`config.mk`:
```
export PLATFORM = asap7
export DESIGN_NAME = blocb_arbiter_flat
export DESIGN_NICKNAME = d
export VERILOG_FILES = /design/src/rtl/blocb_arbiter_if.sv /design/src/rtl/blocb_arbiter.sv /design/src/flat_wrapper.sv
export SDC_FILE = /design/constraint.sdc
export NUM_CORES = 1
export LEC_CHECK = 0
export BUFFER_PORTS_ARGS = -buffer_cell BUFx2_ASAP7_75t_R
export CAP_MARGIN = 30
export CORE_MARGIN = 1.2
export CORE_UTILIZATION = 60
export CORNER = TC
export CTS_BUF_LIST = BUFx2_ASAP7_75t_R
export DETAILED_ROUTE_END_ITERATION = 7
export GPL_TIMING_DRIVEN = 0
export PLACE_DENSITY = 0.86
export SLEW_MARGIN = 20
export SYNTH_ARGS = -nofsm -noshare
export SYNTH_HDL_FRONTEND = slang
export SYNTH_SLANG_ARGS = --single-unit
```
`constraint.sdc`:
```
# times in ps, capacitances in fF
create_clock -name clk -period 460 [get_ports clk]
set_clock_uncertainty 15 [all_clocks]
set_input_delay 92 -clock clk [delete_from_list [all_inputs] [get_ports clk]]
set_output_delay 92 -clock clk [all_outputs]
set_load 3 [all_outputs]
```
`src/rtl/blocb_arbiter_if.sv`:
```
// -----------------------------------------------------------------------------
// blocb_arbiter_if
// Bundles the requester handshakes and the shared-block operand/result wires
// of blocb_arbiter.
//   req0/abc0, req1/abc1 : requests and {a,b,c} operand triples
//   gnt0/gnt1            : one-cycle grants
//   blk_a/blk_b/blk_c    : operands driven to the shared combinational block
//   blk_y                : result returned by the shared block
//   done/res/res_id      : result-valid pulse, captured result, owning requester
// Modports: slave = arbiter side, master = requesters plus shared block side.
// -----------------------------------------------------------------------------
interface blocb_arbiter_if;
   logic       req0;
   logic [2:0] abc0;
   logic       req1;
   logic [2:0] abc1;
   logic       gnt0;
   logic       gnt1;
   logic       blk_a;
   logic       blk_b;
   logic       blk_c;
   logic       blk_y;
   logic       done;
   logic       res;
   logic       res_id;

   modport slave (
      input  req0, abc0, req1, abc1, blk_y,
      output gnt0, gnt1, blk_a, blk_b, blk_c, done, res, res_id
   );

   modport master (
      output req0, abc0, req1, abc1, blk_y,
      input  gnt0, gnt1, blk_a, blk_b, blk_c, done, res, res_id
   );
endinterface

```
`src/rtl/blocb_arbiter.sv`:
```
// -----------------------------------------------------------------------------
// blocb_arbiter
// Shares one 3-input combinational block between two requesters. A winner is
// picked in IDLE, its operands are held on blk_a/b/c for SETTLE cycles, then
// blk_y is captured into res with a one-cycle done pulse tagged by res_id.
//   clk   : system clock, rising edge
//   rst_n : asynchronous active-low reset
//   bus   : blocb_arbiter_if.slave (requests, grants, block operands/result)
// Parameter SETTLE: DRIVE cycles before blk_y is sampled, legal range 1..15.
// Macro BLOCB_ARB_RR_EN: defined selects round-robin between simultaneous
// requests; undefined selects fixed priority with requester 0 winning.
// -----------------------------------------------------------------------------
module blocb_arbiter #(
   parameter int unsigned SETTLE = 2
) (
   input  logic            clk,
   input  logic            rst_n,
   blocb_arbiter_if.slave  bus
);

   localparam int unsigned CNT_W = 4;

   typedef enum logic [1:0] {
      IDLE  = 2'd0,
      DRIVE = 2'd1,
      DONE  = 2'd2
   } state_t;

   state_t             state_q, state_d;
   logic [CNT_W-1:0]   cnt_q, cnt_d;
   logic               gnt0_q, gnt0_d;
   logic               gnt1_q, gnt1_d;
   logic [2:0]         blk_q, blk_d;
   logic               done_q, done_d;
   logic               res_q, res_d;
   logic               res_id_q, res_id_d;
   logic               owner_q, owner_d;
   logic               pick1_c;

   // Winner select: high means requester 1 is granted this arbitration.
`ifdef BLOCB_ARB_RR_EN
   logic               last_q, last_d;

   // On a tie, serve whichever requester was not served last.
   assign pick1_c = bus.req1 & (~bus.req0 | ~last_q);
`else
   assign pick1_c = bus.req1 & ~bus.req0;
`endif

   // Next-state and next-output logic.
   always_comb begin
      state_d  = state_q;
      cnt_d    = cnt_q;
      gnt0_d   = 1'b0;
      gnt1_d   = 1'b0;
      blk_d    = blk_q;
      done_d   = 1'b0;
      res_d    = res_q;
      res_id_d = res_id_q;
      owner_d  = owner_q;
`ifdef BLOCB_ARB_RR_EN
      last_d   = last_q;
`endif
      unique case (state_q)
         IDLE: begin
            if (bus.req0 || bus.req1) begin
               gnt0_d  = ~pick1_c;
               gnt1_d  = pick1_c;
               blk_d   = pick1_c ? bus.abc1 : bus.abc0;
               owner_d = pick1_c;
               cnt_d   = CNT_W'(SETTLE - 1);
               state_d = DRIVE;
`ifdef BLOCB_ARB_RR_EN
               last_d  = pick1_c;
`endif
            end
         end
         DRIVE: begin
            if (cnt_q == '0) begin
               res_d    = bus.blk_y;
               res_id_d = owner_q;
               done_d   = 1'b1;
               state_d  = DONE;
            end else begin
               cnt_d = cnt_q - CNT_W'(1);
            end
         end
         DONE: begin
            state_d = IDLE;
         end
         default: begin
            state_d = IDLE;
         end
      endcase
   end

   // State and output registers.
   always_ff @(posedge clk or negedge rst_n) begin
      if (!rst_n) begin
         state_q  <= IDLE;
         cnt_q    <= '0;
         gnt0_q   <= 1'b0;
         gnt1_q   <= 1'b0;
         blk_q    <= 3'b000;
         done_q   <= 1'b0;
         res_q    <= 1'b0;
         res_id_q <= 1'b0;
         owner_q  <= 1'b0;
`ifdef BLOCB_ARB_RR_EN
         last_q   <= 1'b1;
`endif
      end else begin
         state_q  <= state_d;
         cnt_q    <= cnt_d;
         gnt0_q   <= gnt0_d;
         gnt1_q   <= gnt1_d;
         blk_q    <= blk_d;
         done_q   <= done_d;
         res_q    <= res_d;
         res_id_q <= res_id_d;
         owner_q  <= owner_d;
`ifdef BLOCB_ARB_RR_EN
         last_q   <= last_d;
`endif
      end
   end

   assign bus.gnt0   = gnt0_q;
   assign bus.gnt1   = gnt1_q;
   assign bus.blk_a  = blk_q[2];
   assign bus.blk_b  = blk_q[1];
   assign bus.blk_c  = blk_q[0];
   assign bus.done   = done_q;
   assign bus.res    = res_q;
   assign bus.res_id = res_id_q;

endmodule

```
`src/flat_wrapper.sv`:
```
// flat-port wrapper written by rule: the top's interface ports become plain ports
module blocb_arbiter_flat 
#(
   parameter int unsigned SETTLE = 2
)
  (clk, rst_n, bus_req0, bus_abc0, bus_req1, bus_abc1, bus_blk_y, bus_gnt0, bus_gnt1, bus_blk_a, bus_blk_b, bus_blk_c, bus_done, bus_res, bus_res_id);
  blocb_arbiter_if bus_i ();
  input  logic clk;
  input  logic rst_n;
  input wire logic [$bits(bus_i.req0)-1:0] bus_req0;
  input wire logic [$bits(bus_i.abc0)-1:0] bus_abc0;
  input wire logic [$bits(bus_i.req1)-1:0] bus_req1;
  input wire logic [$bits(bus_i.abc1)-1:0] bus_abc1;
  input wire logic [$bits(bus_i.blk_y)-1:0] bus_blk_y;
  output wire logic [$bits(bus_i.gnt0)-1:0] bus_gnt0;
  output wire logic [$bits(bus_i.gnt1)-1:0] bus_gnt1;
  output wire logic [$bits(bus_i.blk_a)-1:0] bus_blk_a;
  output wire logic [$bits(bus_i.blk_b)-1:0] bus_blk_b;
  output wire logic [$bits(bus_i.blk_c)-1:0] bus_blk_c;
  output wire logic [$bits(bus_i.done)-1:0] bus_done;
  output wire logic [$bits(bus_i.res)-1:0] bus_res;
  output wire logic [$bits(bus_i.res_id)-1:0] bus_res_id;
  assign bus_i.req0 = bus_req0;
  assign bus_i.abc0 = bus_abc0;
  assign bus_i.req1 = bus_req1;
  assign bus_i.abc1 = bus_abc1;
  assign bus_i.blk_y = bus_blk_y;
  assign bus_gnt0 = bus_i.gnt0;
  assign bus_gnt1 = bus_i.gnt1;
  assign bus_blk_a = bus_i.blk_a;
  assign bus_blk_b = bus_i.blk_b;
  assign bus_blk_c = bus_i.blk_c;
  assign bus_done = bus_i.done;
  assign bus_res = bus_i.res;
  assign bus_res_id = bus_i.res_id;
  blocb_arbiter #(.SETTLE(SETTLE)) u_core (.clk(clk), .rst_n(rst_n), .bus(bus_i));
endmodule
```
Yosys cells after proc, flatten, opt, wreduce, memory -nomap -nowiden
Cells that the tools add are included.
W data, S select, Z words.
{"block": "word_totals", "word_cells": 38, "reg_bits": 15}
{"block": "classes", "eq_ne": 4, "addsub": 1, "mux": 13, "bitwise": 3, "n_reduce_logical": 8}
{"operator": "$mux W4", "count": 2}
{"operator": "$pmux W4 S2", "count": 1}
{"operator": "$mux W1", "count": 6}
{"operator": "$reduce_and A2 Y1", "count": 3}
{"operator": "$logic_not A4 Y1", "count": 1}
{"operator": "$mux W2", "count": 2}
{"operator": "$ne A2 B1 Y1 const B", "count": 2}
{"operator": "$pmux W2 S2", "count": 1}
{"operator": "$sub A4 B1 Y4 const B", "count": 1}
{"operator": "$mux W3", "count": 1}
{"operator": "$reduce_and A3 Y1", "count": 1}
{"operator": "$eq A2 B1 Y1 const B", "count": 1}
{"operator": "$logic_not A2 Y1", "count": 1}
{"operator": "$ne A2 B2 Y1 const B", "count": 1}
{"operator": "$not A1 Y1", "count": 2}
{"operator": "$reduce_bool A2 Y1", "count": 1}
{"operator": "$and A1 B1 Y1", "count": 1}
{"operator": "$logic_or A1 B1 Y1", "count": 1}

Longest topological paths before layout
Gate-level depths: netlist (run 1).
{"block": "logic_depth", "depth_word": 5, "ltp_mapped": 4, "mapped_depth_nobuf": 3}

Worst setup path after synthesis (run 1)
OpenSTA, ideal clock, no wires.
{"block": "synth_timing", "kind": "input -> register", "from": "in bus_req1", "to": "reg u_core.blk_q[0]", "t_required_ps": 424.5, "t_arrival_ps": 180.9, "stages": 4, "setup_ps": 20.5, "setup_slack_ps": 243.6, "cell_sequence": "BUFx6f > AND4x1 > AO21x1 > AO221x2"}
{"block": "synth_via", "elab_chain_cells": 2}
{"item": "from (decl)", "line_no": "flat_wrapper.sv:12", "rtl": "input wire logic [$bits(bus_i.req1)-1:0] bus_req1;"}
{"item": "$and A1 B1 Y1 / $logic_or A1 B1 Y1 (equally long branches)", "line_no": "blocb_arbiter.sv:47, blocb_arbiter.sv:66"}
{"item": "$mux W3 / $reduce_and A2 Y1 (equally long branches)"}
{"item": "to (signal assigned)", "line_no": "blocb_arbiter.sv:117", "rtl": "blk_q <= blk_d;"}
{"item": "to (decl)", "line_no": "blocb_arbiter.sv:33", "rtl": "logic [2:0] blk_q, blk_d;"}
Several ways; a longest one is shown, not always the timed one.
A chain may end at the register's enable or synchronous reset.

Worst setup path in the final report (run 1)
{"block": "layout_timing", "from": "reg u_core.blk_q[0]", "to": "out bus_blk_c"}
{"item": "to (decl)", "line_no": "flat_wrapper.sv:19", "rtl": "output wire logic [$bits(bus_i.blk_c)-1:0] bus_blk_c;"}
No word-level cell between the ends.

==> results of run 1 <==
worst max-delay path, stage by stage, from the launching register on:
cell         delay [ps]
DFFASRHQNx1          68
INVx1                17
BUFx2                26
registers in the layout, indices dropped and copies added, names as in the netlist:
register	flops
u_core.bus.res	1
u_core.bus.gnt0	1
u_core.owner_q	1
u_core.state_q	2
u_core.bus.done	1
u_core.cnt_q	4
u_core.bus.res_id	1
u_core.blk_q	3
u_core.bus.gnt1	1
worst paths after layout:
| path | from | to | slack (ps) | cells past startpoint |
|---|---|---|---|---|
| min in group clk | u_core.bus.res_id | u_core.bus.res_id | 42 | 1 |
| worst min-delay path | rst_n | u_core.blk_q[0] | 32 | 1 |
| worst max register to register | u_core.state_q[1] | u_core.cnt_q[1] | 242 | 3 |
| worst min register to register | u_core.bus.res_id | u_core.bus.res_id | 42 | 1 |
| worst max-delay path | u_core.blk_q[0] | bus_blk_c | 198 | 2 |
| max in group asynchronous | rst_n | u_core.cnt_q[3] | 377 | 1 |
logic make-up (layout without fill, tap and decap cells):
kind of cell | after synthesis | count (layout) | synth area share [%]
compound gates | 14 | 14 | 17.06
buf+inv | 23 | 44 | 11.29
flops | 15 | 15 | 48.93
other cells | 1 | 15 | 0.3764
simple gates | 27 | 27 | 22.33
cells in the final DEF, fill, tap and decap left out, drive strengths merged:
cell type,count
AO221,1
AO21,2
DFFASRHQN,15
AND2,3
OA211,1
INV,20
AOI21,3
AND5,1
AND3,5
OR3,3
BUF,24
NAND2,3
OR4,2
AO32,2
AO31,2
TIEHI,15
AND4,7
AOI211,2
NOR2,3
OAI21,1
power by group through the flow:
| stage | combinational, mW | sequential (mW) | clock, mW |
|---|---|---|---|
| detailed placement | 0.0941 | 0.0650 | 0 |
| CTS | 0.0944 | 0.0640 | 0.0196 |
| global placement | 0.0930 | 0.0649 | 0 |
| global route | 0.0995 | 0.0650 | 0.0214 |
| finish | 0.0942 | 0.0641 | 0.0199 |
| floorplan | 0.0759 | 0.0638 | 0 |
area by class of cell:
| cell class | instances | area share (%) |
|---|---|---|
| inverter | 19 | 5.783 |
| tie | 15 | 4.487 |
| buffer | 4 | 3.190 |
| sequential | 15 | 38.88 |
| multi-input combinational | 41 | 31.31 |
| tap | 30 | 5.982 |
| clock inverter | 1 | 0.3988 |
| timing repair buffer | 17 | 8.475 |
| clock buffer | 3 | 1.496 |
through the flow:
step	util (%)	hold WS (ps)	setup WS [ps]	instances
6_report	83.58	32.35	197.8	145
5_1_grt	83.58	31.82	190.9	145
4_1_cts	83.58	33.54	198.8	145
3_5_place_dp	82.00	43.51	231.7	141
3_3_place_gp	82.00	43.09	234.6	141
2_1_floorplan	-	41.17	243.6	94
routing by layer:
metal / part of all wire (%) / up-vias / global-route usage (%)
M7: 0 / - / 0
M4: 13 / 7 / 2.664
M5: 2.5 / 0 / 1.761
M1: - / 324 / -
M6: 0 / 0 / 0
M2: 33 / 438 / 12.24
M3: 50 / 51 / 12.83
==> results.ini, run 1 <==
[sta]
slew_viol_final=0
fin_crit_sh_pct=57.01
fmax_mhz=3813
tightest_slew_ps=62.89
setup_tns_ps=0
setup_viol=0
hold_viol=0
slew_headroom_pct=80.35
period_needed_ps=262.2
rsz0062_at_grt=false

[worst_setup_path]
start_kind=flop
criticalPathCategory=reg -> out
worstPathMaxFanout=2
cp.arrival_ps=155
cp.required_ps=353
worstSetupEndpointType=primary output

[routing]
wire_per_inst_um=1.393
drt_iter0_markers=22
wirelength_m2_um=67
drcViolationCount=0
routed_wl_um=202
drt.antenna.violating_nets=0
vias_per_cell=5.655
wl_m4_um=27
vias=820
first_pass_iters=4
wl_m3_um=102

[grt]
grt_pass1_wl_um=350
gr-total-overflow=0
grt_pass1_vias=794
grt_usage_pct=6.064
grt_max_degree=16

[yosys]
ys_ff_latch=15
synthCells=80
synth_top_area_share_pct=48.93
syn-cell-area_um2=11.62
synth_cell_type_count=25
ys_seq_area_share_pct=48.93
ys_warn_count=1
synth_area_leaders=DFFASRHQNx1 49%, INVx1 6.8%, AND4x1 6.1%, AO31x2 4.0%, AND3x1 3.8%
synth_most_common_cell=INVx1
async_flop_share_pct=100.0
synthFlopType=DFFASRHQNx1
syn_avg_cell_area_um2=0.1453
synthTopCellsByCount=18 x INVx1, 15 x DFFASRHQNx1, 7 x AND4x1, 5 x AND3x1
synth_largest_area_cell=DFFASRHQNx1

[final_layout]
design_area_um2=14.62
multi_input_area_um2=4.578
fill_cells=86
regArea_um2=5.686
fin_nets=127
area_growth_pct=25.85
antennaDiodeCount=0
layout-drive-gt1-share_pct=30.43

[power]
p_leak_nw=8.828
p_switching_mw=0.07547
power_density_mw_per_mm2=12180
p_int_mw=0.1027
p_sw_share_pct=42.36
p_comb_share_pct=52.9
power_frac_clock_pct=11.1
ir_drop_mv=3.139
finalPower_mw=0.1782
seq_power_share_pct=36.0

[place]
placed_cell_area_um2=14.35
io_buffers=17
hpwl_um=162.9
gp_congestion=0.5319

[clock_tree]
postCtsSetupBuffers=0
cts_tree=done
clk_pin_slew_ps=29
cts.path.max_buffers=2
post_cts_resized=0
cts-root-buf=BUFx2
htree_levels=1
clock-sinks=15
clock_latency_ps=44
cts_hold_buf=0
cts_buffers=3

[floorplanning]
initial_core_util_pct=66.42
die-area_um2=46.24
num_rows=15
core_area_um2=17.50
die_y_um=6.800
io_pins=19
die_w_um=6.800

[worst_hold_path]
hold_path_class=in -> async

[run_status]
status=finished clean

[flow_run]
cap_violations=0

(Power assumes the default switching activity.)
==> inputs of run 2 (changes only) <==
Settings changed: CORE_ASPECT_RATIO set to 0.75, CORE_UTILIZATION 60 to 50, PLACE_DENSITY 0.86 to 0.77.
Clock period 460 ps to 225 ps, I/O delays scaled along.
==> run 2 against run 1 <==
Setup slack got worse by 190 ps. Via count rose by 5.6%. Hold slack got worse by 31 ps. Critical path depth did not move. Total power rose by 110%. Sequential cell count did not move. Wire length rose by 7.4%. Largest power group unchanged.
==> results.ini, run 2 (synthesis gave the netlist of run 1 again) <==
[run_status]
status=finished clean

[sta]
fin_crit_sh_pct=94.90
hold_viol=0
period_needed_ps=213.5
setup_tns_ps=0
rsz0062_at_grt=false
setup_viol=0
slew_headroom_pct=79.09
fmax_mhz=4683
tightest_slew_ps=66.91
slew_viol_final=0
fin_ws_ps=11.48

[floorplanning]
die_y_um=6.575
core_area_um2=20.82
die_w_um=7.966
num_rows=14
die-area_um2=52.38
io_pins=19
initial_core_util_pct=55.81

[grt]
grt_pass1_vias=830
grt_pass1_wl_um=363
grt_max_degree=16
grt_usage_pct=5.650
grt_use_m3_pct=9.907
busiest_layer=M2
grt_use_m2_pct=12.31
m4_usage_pct=3.704
gr-total-overflow=0

[final_layout]
most-common-layout-cells=22 x BUFx2, 18 x INVx1, 15 x DFFASRHQNx1, 15 x TIEHIx1, 7 x AND4x1
layout-drive-gt1-share_pct=31.62
fin_nets=129
fill_cells=124
top_regs=u_core.cnt_q x4, u_core.blk_q x3, u_core.state_q x2
top_register=u_core.cnt_q
largest_reg_flops=4
mostFrequentLayoutCell=BUFx2
antennaDiodeCount=0
area_growth_pct=26.60

[routing]
wire_per_inst_um=1.497
routed_wl_um=217
first_pass_iters=2
vias=866
drt.antenna.violating_nets=0
drcViolationCount=0
vias_per_cell=5.972
drt_iter0_markers=46

[clock_tree]
cts-root-buf=BUFx2
clock-sinks=15
cts_tree=done
post_cts_resized=0
clk_pin_slew_ps=30
cts.path.max_buffers=2
htree_levels=1
cts_buffers=3
clock_latency_ps=45
postCtsSetupBuffers=0

[place]
io_buffers=17
dpl_worst_slack_ps=16.75
hpwl_um=166.8
gp_congestion=0.4990

[worst_setup_path]
cp_cell_sequence=INVx1 > BUFx2
worstRegToRegCells=3
criticalPathCategory=reg -> out
r2r_end=u_core.cnt_q[1]
worstPathMaxFanout=2
worstSetupEndpointType=primary output
cp_slowest_stage_delay_ps=67
cp.depth=2
r2r_start=u_core.state_q[1]
cp.required_ps=165
critPathSlowestCell=DFFASRHQNx1
start_kind=flop
cp.arrival_ps=154
critical_path_buf_inv_count=2
critical_path.endpoint=bus_blk_c
regToRegSetupSlack_ps=14
crit_family=flip-flops
timing.critical_path.from=u_core.blk_q[0]

[power]
power_density_mw_per_mm2=25020
p_leak_nw=8.965
ir_drop_mv=12.70

[flow_run]
cap_violations=0

[worst_hold_path]
hold_path_class=in -> async

## run 2: cell types whose count changed in the layout (fill, tap and decap cells not counted)
cell   delta
BUFx2     +2
## run 2: worst reg2reg max path: stages, from the launching register on
cell	delay (ps)
DFFASRHQNx1	86
OA211x2	61
AOI211x1	17
OR3x1	20
## run 2: cell type report
| cell class | instances | area [um2] | share of cell area, % |
|---|---|---|---|
| clock inverter | 1 | 0.05832 | 0.3964 |
| tie | 15 | 0.6561 | 4.460 |
| sequential | 15 | 5.686 | 38.65 |
| multi-input combinational | 41 | 4.578 | 31.12 |
| timing repair buffer | 19 | 1.385 | 9.415 |
| inverter | 19 | 0.8456 | 5.748 |
| tap | 28 | 0.8165 | 5.550 |
| clock buffer | 3 | 0.2187 | 1.487 |
| buffer | 4 | 0.4666 | 3.171 |
## run 2: power breakdown
group	leakage, nW	switching [mW]	internal [mW]
Combinational	6.26	0.111	0.0843
Sequential	2.45	0.0198	0.111
Clock	0.256	0.0268	0.0149
## run 2: layer usage
metal  wire length [um]  up-vias  part of all wire [%]
M7                    0        -                     0
M6                    0        0                     0
M5                    8        0                   3.7
M4                   24       12                    11
M3                  103       55                    47
M2                   81      471                    37
M1                    -      328                     -
## run 2: worst min path at each step
stage / slack [ps] / to / start / cells past startpoint
after floorplan: 9 / u_core.blk_q[0] / rst_n / 0
after global placement: 39 / u_core.blk_q[0] / rst_n / 1
after detailed placement: 39 / u_core.blk_q[0] / rst_n / 1
after CTS: 0.7 / u_core.cnt_q[1] / rst_n / 2
after global routing: 0.5 / u_core.cnt_q[1] / rst_n / 2
final: 0.9 / u_core.cnt_q[1] / rst_n / 2
## run 2: timing repair
item / in CTS / in global routing
setup endpoints to repair: 0 / 0
hold buffers: 2 / 0
endpoints found under the hold margin: 16 / 0
## run 2: per-stage QoR
step                      instances  utilization [%]  hold slack (ps)  power [mW]  area [um2]
after floorplan                  94                -            8.837      0.2857       12.23
after global placement          139            68.63            39.24      0.3238       14.29
after detailed placement        139            68.63            39.49      0.3280       14.29
after CTS                       145            70.66           0.6560      0.3694       14.71
after global routing            145            70.66           0.4919      0.3839       14.71
final                           145            70.66           0.8645      0.3681       14.71
==> inputs of run 3 (changes only) <==
--- a/config.mk
+++ b/config.mk
@@ -11,8 +11,8 @@
 export CORE_MARGIN = 1.2
-export CORE_UTILIZATION = 50
+export CORE_UTILIZATION = 48
 export CORNER = TC
-export CTS_BUF_LIST = BUFx2_ASAP7_75t_R
+export CTS_CLUSTER_DIAMETER = 15
 export DETAILED_ROUTE_END_ITERATION = 7
 export GPL_TIMING_DRIVEN = 0
-export PLACE_DENSITY = 0.77
+export PLACE_DENSITY = 0.74
 export SLEW_MARGIN = 20
==> constraint.sdc (replaced) <==
# times in ps, capacitances in fF
create_clock -name clk -period 225 [get_ports clk]
set_clock_uncertainty 15 [all_clocks]
set_input_delay 56.25 -clock clk [delete_from_list [all_inputs] [get_ports clk]]
set_output_delay 56.25 -clock clk [all_outputs]
set_load 3 [all_outputs]
==> run 3 against run 2 <==
Hold slack gained 11 ps. Count of clock-buffer cells in the layout increased by 1. Clock power grew 4%. Largest power group unchanged. Highest routed layer unchanged. Largest cell class unchanged.
==> results.ini, run 3 (synthesis gave the netlist of run 1 again) <==
[floorplanning]
io_pins=19
die_y_um=6.661
core_area_um2=22.74
die-area_um2=53.83
die_w_um=8.081
num_rows=15
initial_core_util_pct=51.09

[routing]
first_pass_iters=2
drt_iter0_markers=15
wire_per_inst_um=1.401
drt.antenna.violating_nets=0
vias_per_cell=5.728
vias=842
routed_wl_um=206
drcViolationCount=0
wl_m4_um=22
wl_m3_um=101
wirelength_m2_um=76

[grt]
grt_usage_pct=5.263
gr-total-overflow=0
grt_pass1_vias=813
grt_max_degree=16
grt_pass1_wl_um=356

[worst_setup_path]
critPathSlowestCell=DFFASRHQNx1
criticalPathCategory=reg -> out
worstPathMaxFanout=2
worstSetupEndpointType=primary output
start_kind=flop
cp_cell_sequence=INVx1 > BUFx3
cp_slowest_stage_delay_ps=68
cp.arrival_ps=153
cp.required_ps=154

[final_layout]
top_regs=u_core.cnt_q x4, u_core.blk_q x3, u_core.state_q x2
regArea_um2=5.686
mostFrequentLayoutCell=BUFx2
most-common-layout-cells=21 x BUFx2, 18 x INVx1, 15 x DFFASRHQNx1, 15 x TIEHIx1, 7 x AND4x1
layout-drive-gt1-share_pct=31.62
top_register=u_core.cnt_q
fill_cells=127
largest_reg_flops=4
multi_input_area_um2=4.578
area_growth_pct=27.48
fin_nets=129
antennaDiodeCount=0

[power]
power_density_mw_per_mm2=25130
p_int_mw=0.2174
p_leak_nw=9.053
p_comb_share_pct=53.3
ir_drop_mv=9.660
seq_power_share_pct=35.0
p_switching_mw=0.1549
power_frac_clock_pct=11.7
p_sw_share_pct=41.60

[place]
io_buffers=17
gp_congestion=0.4889
dpl_worst_slack_ps=18.07
hpwl_um=162.6

[clock_tree]
cts-root-buf=BUFx2
clock_latency_ps=43
clock-sinks=15
clk_pin_slew_ps=27
htree_levels=1
cts_tree=done
cts_buffers=3
cts.path.max_buffers=2

[sta]
hold_viol=0
setup_viol=0
hold-worst-slack_ps=11.91
slew_headroom_pct=79.52
fmax_mhz=4461
fin_crit_sh_pct=99.63
rsz0062_at_grt=true
fin_ws_ps=0.8265
period_needed_ps=224.2
slew_viol_final=0
tightest_slew_ps=65.53

[run_status]
status=finished clean

[worst_hold_path]
hold_path_class=in -> reg

[flow_run]
cap_violations=0

[run 3: changes by cell type in the layout (fill, tap and decap cells not counted)]
cell / change
INVx2: -1
BUFx2: -1
BUFx3: +2
[run 3: critical path, delay by kind of cell (launching register included)]
family   cells  cell delay, ps
buf+inv      2              41
flops        1              68
[run 3: final timing paths]
kind | start | endpoint | slack (ps) | depth (start not counted)
max in group asynchronous | rst_n | u_core.blk_q[1] | 162 | 2
worst max-delay path | u_core.blk_q[0] | bus_blk_c | 0.8 | 2
worst min register to register | u_core.blk_q[2] | u_core.blk_q[2] | 53 | 2
worst max register to register | u_core.state_q[1] | u_core.cnt_q[1] | 15 | 3
worst min-delay path | bus_req1 | u_core.bus.gnt1 | 12 | 2
min in group asynchronous | rst_n | u_core.cnt_q[1] | 13 | 2
[run 3: cell type report]
class                      count  share of cell area [%]
buffer                         4                   3.150
clock buffer                   4                   1.969
tie                           15                   4.429
tap                           30                   5.906
sequential                    15                   38.39
timing repair buffer          19                   9.547
inverter                      19                   5.709
multi-input combinational     41                   30.91
[run 3: power groups by stage]
stage / combinational [mW] / clock, mW / sequential (mW)
detailed placement: 0.193 / 0 / 0.133
CTS: 0.195 / 0.0435 / 0.131
floorplan: 0.155 / 0 / 0.130
global placement: 0.191 / 0 / 0.132
finish: 0.199 / 0.0434 / 0.130
global route: 0.211 / 0.0455 / 0.132
[run 3: routing by layer]
layer,track usage [%],vias to the layer above,share of wire (%)
M1,-,328,-
M2,10.26,449,37
M3,10.85,55,49
M4,3.202,10,11
M5,1.403,0,2.9
M6,0,0,0
M7,0,-,0
[run 3: stage by stage]
stage | setup TNS (ps) | util, % | std cells | total power [mW] | area (um2)
final | 0 | 65.13 | 147 | 0.3723 | 14.81
after global routing | -2.540 | 65.13 | 147 | 0.3882 | 14.81
after CTS | 0 | 64.74 | 146 | 0.3693 | 14.73
after detailed placement | 0 | 63.08 | 141 | 0.3262 | 14.35
after global placement | 0 | 63.08 | 141 | 0.3235 | 14.35
after floorplan | 0 | - | 94 | 0.2857 | 12.23
[run 3: repair_timing]
item	CTS	global route
hold buffers	1	0
hold endpoints to repair	15	0
gates resized for setup	1	0
setup endpoints to repair	1	2
setup buffers	0	1
